File: src/rtl/imem_arbiter.sv
// imem_arbiter: shares one single-port memory between instruction fetch and the load/store unit.
// Latency: 3 clks from request to ack with same-cycle grant and next-cycle rvalid; one IDLE bubble between accesses.
// Backpressure: mem_req held until mem_gnt; each requester holds its request until its ack; one access outstanding.
//
// Build option: define ARB_FAIR_EN to force a fetch after MAX_DGNT consecutive data grants;
// when undefined, data always wins and the grant counter does not exist.
//
// Ports:
//   clk, rst                      clock (rising edge), synchronous active-high reset
//   f_req/f_addr/f_kill           fetch read request, address, taken-jump kill
//   f_ack/f_rdata                 one-cycle fetch completion pulse and instruction word
//   d_req/d_we/d_addr/d_wdata/d_be  load/store request and its fields
//   d_ack/d_rdata                 one-cycle data completion pulse and load data
//   mem_req/mem_we/mem_addr/mem_wdata/mem_be  registered request to the memory macro
//   mem_gnt/mem_rvalid/mem_rdata  memory accept strobe, response strobe, read data
//
// Requests are sampled in IDLE, and IDLE is the cycle in which the previous ack is
// visible. A requester therefore drops or replaces its request in its ack cycle;
// a request still held then is taken as a new access.

module imem_arbiter #(
    parameter int AW       = 32,
    parameter int DW       = 32,
    parameter int MAX_DGNT = 4
) (
    input  logic              clk,
    input  logic              rst,

    input  logic              f_req,
    input  logic [AW-1:0]     f_addr,
    input  logic              f_kill,
    output logic              f_ack,
    output logic [DW-1:0]     f_rdata,

    input  logic              d_req,
    input  logic              d_we,
    input  logic [AW-1:0]     d_addr,
    input  logic [DW-1:0]     d_wdata,
    input  logic [DW/8-1:0]   d_be,
    output logic              d_ack,
    output logic [DW-1:0]     d_rdata,

    output logic              mem_req,
    output logic              mem_we,
    output logic [AW-1:0]     mem_addr,
    output logic [DW-1:0]     mem_wdata,
    output logic [DW/8-1:0]   mem_be,
    input  logic              mem_gnt,
    input  logic              mem_rvalid,
    input  logic [DW-1:0]     mem_rdata
);

    typedef enum logic [2:0] {
        IDLE   = 3'd0,
        REQ_F  = 3'd1,
        REQ_D  = 3'd2,
        WAIT_F = 3'd3,
        WAIT_D = 3'd4
    } state_t;

    state_t state;

    // Set when a fetch is killed after the memory has accepted it: the response
    // must still be consumed to keep the memory handshake balanced, but the
    // instruction is stale and must not be acked.
    logic   kill_flag;

    // Arbitration decision for the IDLE state.
    logic   f_elig;
    logic   take_d;
    logic   take_f;

    assign f_elig = f_req & ~f_kill;

`ifdef ARB_FAIR_EN
    localparam logic [2:0] MAX_CNT = 3'(MAX_DGNT);

    // Consecutive data grants since the last fetch grant, saturating at MAX_CNT.
    logic [2:0] dgnt_cnt;
    logic       fetch_starved;

    assign fetch_starved = (dgnt_cnt == MAX_CNT);
    assign take_d        = d_req & ~(fetch_starved & f_elig);
`else
    assign take_d        = d_req;
`endif

    assign take_f = f_elig & ~take_d;

    always_ff @(posedge clk) begin
        if (rst) begin
            state     <= IDLE;
            kill_flag <= 1'b0;
            mem_req   <= 1'b0;
            mem_we    <= 1'b0;
            mem_addr  <= '0;
            mem_wdata <= '0;
            mem_be    <= '0;
            f_ack     <= 1'b0;
            f_rdata   <= '0;
            d_ack     <= 1'b0;
            d_rdata   <= '0;
`ifdef ARB_FAIR_EN
            dgnt_cnt  <= '0;
`endif
        end else begin
            // Acks are single-cycle pulses unless re-asserted below.
            f_ack <= 1'b0;
            d_ack <= 1'b0;

            case (state)
                IDLE: begin
                    kill_flag <= 1'b0;
                    // Latch the winner's fields now; the memory sees only these
                    // registered copies until the access completes.
                    if (take_d) begin
                        state     <= REQ_D;
                        mem_req   <= 1'b1;
                        mem_we    <= d_we;
                        mem_addr  <= d_addr;
                        mem_wdata <= d_wdata;
                        mem_be    <= d_be;
                    end else if (take_f) begin
                        state     <= REQ_F;
                        mem_req   <= 1'b1;
                        mem_we    <= 1'b0;
                        mem_addr  <= f_addr;
                        mem_wdata <= '0;
                        mem_be    <= '1;
                    end
                end

                REQ_F: begin
                    if (mem_gnt) begin
                        // Accepted: the response will come even if the fetch is
                        // killed in this same cycle, so remember the kill.
                        state   <= WAIT_F;
                        mem_req <= 1'b0;
                        if (f_kill) begin
                            kill_flag <= 1'b1;
                        end
`ifdef ARB_FAIR_EN
                        dgnt_cnt <= '0;
`endif
                    end else if (f_kill) begin
                        // Not yet accepted: withdraw the request outright.
                        state     <= IDLE;
                        mem_req   <= 1'b0;
                        kill_flag <= 1'b0;
                    end
                end

                REQ_D: begin
                    if (mem_gnt) begin
                        state   <= WAIT_D;
                        mem_req <= 1'b0;
`ifdef ARB_FAIR_EN
                        if (dgnt_cnt != MAX_CNT) begin
                            dgnt_cnt <= dgnt_cnt + 3'd1;
                        end
`endif
                    end
                end

                WAIT_F: begin
                    if (mem_rvalid) begin
                        state     <= IDLE;
                        kill_flag <= 1'b0;
                        // A kill arriving with the response still suppresses it.
                        if (!(kill_flag || f_kill)) begin
                            f_ack   <= 1'b1;
                            f_rdata <= mem_rdata;
                        end
                    end else if (f_kill) begin
                        kill_flag <= 1'b1;
                    end
                end

                WAIT_D: begin
                    if (mem_rvalid) begin
                        state   <= IDLE;
                        d_ack   <= 1'b1;
                        d_rdata <= mem_rdata;
                    end
                end

                default: begin
                    state   <= IDLE;
                    mem_req <= 1'b0;
                end
            endcase
        end
    end

endmodule

File: config.mk
export PLATFORM = ihp-sg13g2
export DESIGN_NAME = imem_arbiter
export DESIGN_NICKNAME = d
export VERILOG_FILES = /design/src/rtl/imem_arbiter.sv
export SDC_FILE = /design/constraint.sdc
export NUM_CORES = 1
export LEC_CHECK = 0
export BUFFER_PORTS_ARGS = -buffer_cell sg13g2_buf_2
export CAP_MARGIN = 30
export CORE_UTILIZATION = 50
export CTS_CLUSTER_SIZE = 8
export DETAILED_ROUTE_END_ITERATION = 8
export MAX_ROUTING_LAYER = Metal4
export PLACE_DENSITY = 0.9
export SETUP_SLACK_MARGIN = 0.15
export SLEW_MARGIN = 20
export SYNTH_ARGS = -nofsm -noshare
export SYNTH_HDL_FRONTEND = slang
export SYNTH_SLANG_ARGS = --single-unit
File: constraint.sdc
create_clock -name clk -period 1.29 [get_ports clk]
set_input_delay 0.3225 -clock clk [delete_from_list [all_inputs] [get_ports clk]]
set_output_delay 0.3225 -clock clk [all_outputs]
set_load 0.01 [all_outputs]
==> results.md, run 1 <==
- The final number of max-transition violations is 0.
- The final hold violation count is 0.
- Setup repair after global routing could not meet its margin everywhere.
- The number of placement rows is 40.
- The clock root buffer is sg13g2_buf_8.
- The count of port buffers added during placement is 275.
- The synthesis-stage register bit count is 140.
- The worst path arrival time is 1.34 ns.
- During I/O placement, the number of pins put on the boundary was 276.
- The flow ran to the end, but the final reports show violations.
- The top cell type's share of synthesized area is 0.576.
- The warning count from the yosys run is 1.
- In the finished design, the share of the clock period the worst path needs comes to 0.853.
- Setup total negative slack on the finished layout was measured at 0 ns.
- The area of all sequential standard cells is about 0.007 mm^2.
- The achievable frequency is 0.909 GHz.
- The largest total area in the synthesized netlist belongs to sg13g2_dfrbpq_1.
- The well tap count is 0.
- The worst setup path is of the flop to flop kind.
- The fill cell total of the finished layout is 992.
- The worst hold slack after final layout is 0.132 ns.
- The start point of the critical path is state[1]$_SDFFE_PP0P_.
- The number of endpoints failing setup at the final stage is 0.
- Summing over every cut layer, the via total after detailed routing is 6132.
- The initial cell density of the core is 0.513.
- The sum of routed wire length over all layers is about 30000 um.
- The max-fanout violation count is 1.
- The longest clock path from root to sink contains 3 buffers.
- The post-layout worst setup margin is 0.190 ns.
- The HPWL reported at the end of detailed placement is 23700 um.
- The mapped netlist covers between 0.01 and 0.015 mm^2.
- The worst setup path is launched from a flop.
- The number of violations reported at the end of detailed-routing iteration 0 is about 350.
- The depth of the worst register-to-register path is 6.
- The TritonCTS clock tree is built.
- The reg-to-reg critical path startpoint is state[1]$_SDFFE_PP0P_.
- The final layout net count is 1298.
- The checks that failed: fanout limit.
- The number of sinks handled by clock tree synthesis is 140.
- Counting distinct cell types in the post-synthesis netlist gives 32.
- Dividing the detail-routed wire length by the instance count gives 26.4 um.
- In this run the worst path has a maximum fanout of 8.
- Entering global routing, the biggest net connects 17 pins.
- For this run, the register share of the synthesized area comes to 0.576.
- The tool flagged a number of max-cap violations equal to 0.
- The time the final worst path needs with I/O delays and setup is between 1 and 1.5 ns.
- The aggregate global routing overflow is 0.
- The total CTS buffers is around 50.
- In the final layout, the share of cells above drive strength 1 is 0.336.
- The repair_antennas step left the layout with diodes totalling 0.
- The core region is approximately 0.023 mm^2.
- The number of global-route vias before repair is 6359.
- The destination of the worst register-to-register timing path is mem_addr[13]$_SDFFE_PP0P_.
- After clock tree synthesis, the clock-pin slew on the worst setup and hold paths is 0.03 ns.
- The worst hold-check path type is primary input to flop.
- The transition time at the pin with the least slew margin is 0.204 ns.
- The die covers 0.0358 mm^2.
- The latest clock arrival within the worst-skew pair is 0.37 ns.
- Yosys attributes the largest share of cell area to sg13g2_dfrbpq_1 58%, sg13g2_nand2_1 7.9%, sg13g2_nor2_1 6.4%.
- The congestion estimate from routability-driven global placement came to between 0.7 and 0.8.
- The height of the die is 189 um.
- The first global-routing pass estimated 45800 um of wire.
- The floorplan die width is between 150 and 200 um.
- After synthesis, the mean cell area works out to 18.4 um^2.
- The worst setup slack for register-to-register paths is approximately 0.19 ns.
- The detail route stage leaves a number of antenna-violating nets equal to 0.
- Summing internal, switching and leakage power gives 14.8 mW.
- The worst setup path is captured at a flop.
- The average vias per placed instance is roughly 5.3.
- The final worst clock skew is 0.00374 ns.
- The number of optimization iterations in the first detailed-route pass is 5.
- The final core area utilization is 0.738.
- The leakage power total is 518 nW.
- The worst vdd rail ir drop is 22300 uV.
- Measured against its own limit, the worst slew margin works out to 0.919.
- The endpoint required time on the critical path is 1.53 ns.
- The post-synthesis to final-layout area growth is 44.0%.
- The most critical setup path has its endpoint at mem_addr[13]$_SDFFE_PP0P_.
- In the global route stage, overall resource usage came out at 0.156.
- The combined area of the multi-input logic cells is 0.00414 mm^2.
- For this run, design rule violations remaining after detail routing come to 0.
- The total power per unit cell area is 860 mW/mm^2.
- The count of mapped cells out of synthesis is 646.
- The post-placement setup slack is -0.153 ns.
- The initial antenna violation count is 0.
- The H-tree level count is 5.
==> routing by layer <==
metal,track usage,vias up,wire length (um)
Metal1,-,3172,-
Metal4,0.00187,0,982
Metal5,-,-,0
Metal2,0.291,2792,16600
Metal3,0.170,168,13200
==> worst min-delay path by stage <==
stage	start	to	slack [ns]	depth (start not counted)
CTS	mem_rdata[21]	f_rdata[21]$_SDFFE_PP0P_	0.11	3
detailed placement	f_rdata[17]$_SDFFE_PP0P_	f_rdata[17]$_SDFFE_PP0P_	0.29	2
global placement	f_rdata[14]$_SDFFE_PP0P_	f_rdata[14]$_SDFFE_PP0P_	0.28	2
global route	mem_rdata[12]	d_rdata[12]$_SDFFE_PP0P_	0.11	3
floorplan	kill_flag$_SDFFE_PP0P_	kill_flag$_SDFFE_PP0P_	0.29	2
finish	mem_rdata[12]	d_rdata[12]$_SDFFE_PP0P_	0.13	3
==> cell usage after synthesis (all sizes together) <==
cell	instances
a21o	1
a21oi	71
a221oi	5
a22oi	33
and2	3
and3	1
and4	1
buf	55
dfrbpq	140
inv	11
mux2	35
nand2	129
nand2b	5
nand3	1
nand3b	1
nand4	1
nor2	105
nor2b	3
nor3	35
nor4	1
o21ai	5
or2	1
or3	1
or4	1
tiehi	1
==> sequential cells by signal, summed over array words and instances, names as in the netlist <==
register	flops
d_rdata	32
f_rdata	32
mem_addr	32
mem_wdata	32
mem_be	4
state	3
d_ack	1
f_ack	1
kill_flag	1
mem_req	1
mem_we	1
==> what timing repair did <==
action | CTS | global route
hold endpoints to repair | 0 | 0
endpoints found under the setup margin | 64 | 63
pin swaps | 2 | 3
setup buffers | 2 | 12
hold buffers | 0 | 0
gates resized for setup | 13 | 11
==> area by class of cell <==
cell class / instances / share of cell area
Sequential cell: 140 / 0.400
Multi-Input combinational cell: 439 / 0.241
Clock buffer: 49 / 0.0877
Timing Repair Buffer: 377 / 0.204
Inverter: 11 / 0.00349
Clock inverter: 12 / 0.00381
Tie cell: 140 / 0.0593
==> worst max-delay path, cell delays in order, from the launching register on <==
cell and delay (ns):
sg13g2_dfrbpq_2 0.21, sg13g2_or3_1 0.17, sg13g2_a21o_2 0.17, sg13g2_buf_1 0.09, sg13g2_buf_1 0.14, sg13g2_nor2_1 0.14, sg13g2_nor3_2 0.06
==> cells by family (layout without fill, tap and decap cells) <==
group                  Yosys count  after routing  share of synthesized area
buffers and inverters           66            449                     0.0766
DFF                            140            140                      0.576
AOI/OAI and AO/OA              115            115                     0.0956
other                            1            140                   0.000609
and+or+nand+nor                289            289                      0.198
muxes                           35             35                     0.0533
==> cells in the final DEF, fill, tap and decap left out <==
| cell | n |
|---|---|
| sg13g2_nor2b_1 | 2 |
| sg13g2_buf_4 | 13 |
| sg13g2_buf_2 | 295 |
| sg13g2_and2_1 | 3 |
| sg13g2_nor3_1 | 17 |
| sg13g2_nor3_2 | 18 |
| sg13g2_nand2b_1 | 5 |
| sg13g2_a21oi_2 | 1 |
| sg13g2_and3_2 | 1 |
| sg13g2_nor2_2 | 2 |
| sg13g2_nand4_1 | 1 |
| sg13g2_a22oi_1 | 33 |
| sg13g2_nand3_1 | 1 |
| sg13g2_buf_16 | 16 |
| sg13g2_o21ai_1 | 5 |
| sg13g2_nor4_1 | 1 |
| sg13g2_inv_1 | 23 |
| sg13g2_or3_1 | 1 |
| sg13g2_a21oi_1 | 70 |
| sg13g2_nor2_1 | 103 |
| sg13g2_mux2_1 | 35 |
| sg13g2_or2_1 | 1 |
| sg13g2_nor2b_2 | 1 |
| sg13g2_or4_1 | 1 |
| sg13g2_nand2_1 | 129 |
| sg13g2_and4_1 | 1 |
| sg13g2_dfrbpq_2 | 3 |
| sg13g2_buf_1 | 61 |
| sg13g2_nand3b_1 | 1 |
| sg13g2_buf_8 | 41 |
| sg13g2_dfrbpq_1 | 137 |
| sg13g2_a221oi_1 | 5 |
| sg13g2_tiehi | 140 |
| sg13g2_a21o_2 | 1 |
==> through the flow <==
step,instances,area [um^2]
finish,1168,17100
global route,1168,17100
CTS,1156,17000
detailed placement,1093,15400
global placement,1090,15400
floorplan,785,12900
==> power by group <==
group | switching (mW) | internal [mW]
logic | 1.41 | 1.16
clock network | 1.58 | 3.70
registers | 0.217 | 6.69
total | 3.21 | 11.5
Note: power is estimated with default switching activity, not from simulation.
==> run 2: changes to the inputs <==
Settings changed: CORE_UTILIZATION 50 to 45, PLACE_DENSITY 0.9 to 0.78, TNS_END_PERCENT set to 20.
Clock period 1.29 ns to 1 ns, I/O delays scaled along.
==> run 2 against run 1 <==
The run ends with fanout limit, setup timing unresolved. Final cell count grew 1.6%. Sequential share of layout area shrank 3.2 points. Flip-flop and latch count stayed put. Critical path type unchanged. Largest power group unchanged.
==> results.md, run 2 (same netlist as run 1, synthesis figures left out) <==
- The final worst clock skew is 0.00607 ns (+0.00233 ns).
- The pin count of the biggest net entering global routing was 17 (unchanged).
- The number of violations reported at the end of detailed-routing iteration 0 is 278 (-21%).
- The total CTS buffers is 49 (unchanged).
- The final core area utilization is 0.737 (-0.00166).
- The combined area of the multi-input logic cells is 0.00436 mm^2 (+5.3%).
- The count of vias placed by the detailed router came to 6094 (-0.62%).
- The time the final worst path needs with I/O delays and setup is 1.08 ns (-0.0254 ns).
- The worst path buffer plus inverter count is 2 (unchanged).
- The max-fanout violation count came to 1 (unchanged).
- The number of max-capacitance violations reported is 0 (unchanged).
- The run finished, with violations left.
- The endpoint required time on the critical path is 1.25 ns (-0.28 ns).
- The last weighted congestion value of the routability-driven placer is 0.711 (-3.8%).
- The aggregate global-route resource usage is 0.141 (-0.0145).
- The cell class contributing the biggest share of worst-path delay is simple AND/OR/NAND/NOR gates.
- The transition time at the pin with the least slew margin is 0.176 ns (-0.0280 ns).
- The initial antenna violation count is 0 (unchanged).
- The total power per unit cell area came to 1060 mW/mm^2 (+23%).
- The number of sinks handled by clock tree synthesis is 140 (unchanged).
- The number of global-route vias before repair is 6321 (-0.60%).
- The total die area is 0.0391 mm^2 (+9.0%).
- The hold path endpoint is f_rdata[18]$_SDFFE_PP0P_.
- The deepest clock path buffer count was 3 (unchanged).
- The well tap count is 0 (unchanged).
- The worst path arrival time is 1.33 ns (about the same).
- The HPWL reported at the end of detailed placement is 23800 um (+0.16%).
- The critical path in this run is classified as flop to flop.
- The aggregate global routing overflow is 0 (unchanged).
- The number of nets with antenna violations after detailed routing was 0 (unchanged).
- The routed length per instance is 27.2 um (+3.0%).
- The average vias per placed instance is 5.13 (-2.2%).
- The final reports fail on fanout limit, setup timing.
- Setup repair after global routing could not meet its margin everywhere.
- TritonCTS built the clock tree.
- The final cycle utilization of the critical path is 1.08 (+0.222).
- The initial cell density of the core is 0.462 (-0.0504).
- The origin of the worst min-delay path is mem_rdata[18].
- The worst vdd rail ir drop is 21100 uV (-5.2%).
- The antenna diode instance count came to 0 (unchanged).
- The clock-pin slew on the worst setup and hold paths came to 0.03 ns (about the same).
- Leaving out fill and tap cells, the most frequent cells in the layout are 244 x sg13g2_buf_2, 140 x sg13g2_tiehi, 119 x sg13g2_nand2_1, 119 x sg13g2_buf_8, 76 x sg13g2_nor2_1.
- The number of endpoints failing setup at the final stage is 76 (+76).
- The fill cell total of the finished layout is 1066 (+7.5%).
- The global-route wire length before repair was 45600 um (-0.36%).
- The worst setup slack for register-to-register paths was -0.08 ns (-0.26 ns).
- The area of all placed cells without fillers came to 0.0190 mm^2 (+11%).
- The slowest cell on the critical path is sg13g2_dfrbpq_2.
- The hold-fix buffer count after cts was 0 (unchanged).
- The post-layout worst setup margin is -0.0750 ns (-0.265 ns).
- The final hold violation count is 0 (unchanged).
- The share of post-route cells with drive strength above 1 is 0.455 (+0.119).
- Clock tree synthesis selected as its root buffer the cell sg13g2_buf_8.
- The number of design rule violations left after detail routing is 0 (unchanged).
- The sum of routed wire length over all layers is 32300 um (+4.6%).
- Leaving out fill and tap cells, the most frequent cell in the layout is sg13g2_buf_2.
- The reg-to-reg critical path startpoint is state[0]$_SDFFE_PP0P_.
- The H-tree level count is 5 (unchanged).
- The destination of the worst register-to-register timing path is mem_addr[9]$_SDFFE_PP0P_.
- The area of all sequential standard cells is 0.00698 mm^2 (+1.7%).
- The final layout net count is 1317 (+1.5%).
- The area growth from synthesis to layout is 59.3%.
- The number of cells in the finished layout apart from fillers is 1187 (+1.6%).
- The floorplan die width came to 198 um (+4.4%).
- The placeable core region is 0.0258 mm^2 (+11%).
- The latest clock arrival within the worst-skew pair was 0.37 ns (about the same).
- The number of top-level design ports is 276 (unchanged).
- The final number of max-transition violations is 0 (unchanged).
- The placed standard-cell area was 0.0159 mm^2 (+3.4%).
- The number of optimization iterations in the first detailed-route pass was 4 (-1).
- The path class of the tightest hold or removal check is primary input to flop.
- The count of port buffers added during placement is 275 (unchanged).
- The number of instances in the placed design is 1115 (+2.0%).
- The type of origin of the critical path is a flop.
- The critical path goes through or3_1 > a21o_1 > buf_8 > buf_2 > nor2_1 > nor3_1.
- The achievable frequency is 0.930 GHz (+2.4%).
- The height of the die was 198 um (+4.4%).
- The depth of the worst register-to-register path is 6 (unchanged).
- The maximum fanout count along the critical path is 8 (unchanged).
- The leakage power total came to 621 nW (+20%).
- The remaining max-slew budget at the tightest pin is 0.930 (+0.0112).
- The hold path depth came to 3 (unchanged).
- The number of placement rows came to 42 (+5.0%).
- The delay of the slowest cell on the worst path is 0.20 ns (about the same).
- The endpoint class of the critical path is a flop.
[run 2: changes by cell type in the layout (fill, tap and decap cells not counted), moves of 14 or more]
cell	change
sg13g2_dfrbpq_1	-66
sg13g2_buf_1	-14
sg13g2_buf_8	+78
sg13g2_dfrbpq_2	+66
sg13g2_buf_2	-51
sg13g2_nor2_1	-27
sg13g2_nor2_2	+27
[run 2: timing repair]
action / in CTS / in global routing
endpoints found under the setup margin: 276 / 276
setup buffers: 9 / 2
pin swaps: 29 / 30
gates resized for setup: 105 / 101
hold endpoints to repair: 0 / 0
[run 2: metal layers]
metal   wire, um  track usage  part of all wire  up-vias
Metal1         -            -                 -     3225
Metal2     18000        0.259              0.56     2757
Metal3     13700        0.160              0.42      112
Metal4       559     0.000227             0.017        0
Metal5         0            -                 0        -
[run 2: area by class of cell]
cell class	instances	area share
clock inverters	12	0.00344
inverters	11	0.00316
flip-flops and latches	140	0.368
tie cells	140	0.0536
multi-input cells	439	0.230
clock buffers	49	0.0793
repair buffers	396	0.263
[run 2: power by group]
| part | switching, mW | internal, mW | total [mW] |
|---|---|---|---|
| registers | 0.323 | 8.69 | 9.01 |
| logic | 1.97 | 2.27 | 4.24 |
| clock network | 2.04 | 4.77 | 6.81 |
| total | 4.33 | 15.7 | 20.1 |
[run 2: worst reg2reg max path: cells and delay by family, from the launching register on]
family | cells | stage delay, ns
buffers and inverters | 2 | 0.24
AND/OR/NAND/NOR | 3 | 0.37
AO/OA/AOI/OAI | 1 | 0.17
flip-flops | 1 | 0.20
[run 2: worst max path at each step]
stage,to,depth (start not counted),startpoint
3_3_place_gp,mem_addr[10]$_SDFFE_PP0P_,7,f_kill
3_5_place_dp,mem_addr[10]$_SDFFE_PP0P_,7,f_kill
6_report,mem_addr[9]$_SDFFE_PP0P_,6,state[0]$_SDFFE_PP0P_
5_1_grt,mem_addr[9]$_SDFFE_PP0P_,6,state[0]$_SDFFE_PP0P_
4_1_cts,mem_be[2]$_SDFFE_PP0P_,5,state[0]$_SDFFE_PP0P_
2_1_floorplan,mem_be[0]$_SDFFE_PP0P_,7,state[0]$_SDFFE_PP0P_
[run 2: through the flow]
stage               hold slack (ns)  worst slack, ns  power, mW  TNS [ns]
CTS                          0.0358          -0.0251       19.6    -0.380
detailed placement            0.289           -0.155       12.2     -9.62
finish                       0.0569          -0.0750       20.1     -1.72
floorplan                     0.286          -0.0183       11.1    -0.512
global placement              0.285           -0.110       12.1     -6.81
global route                 0.0304           -0.140       20.8     -8.90
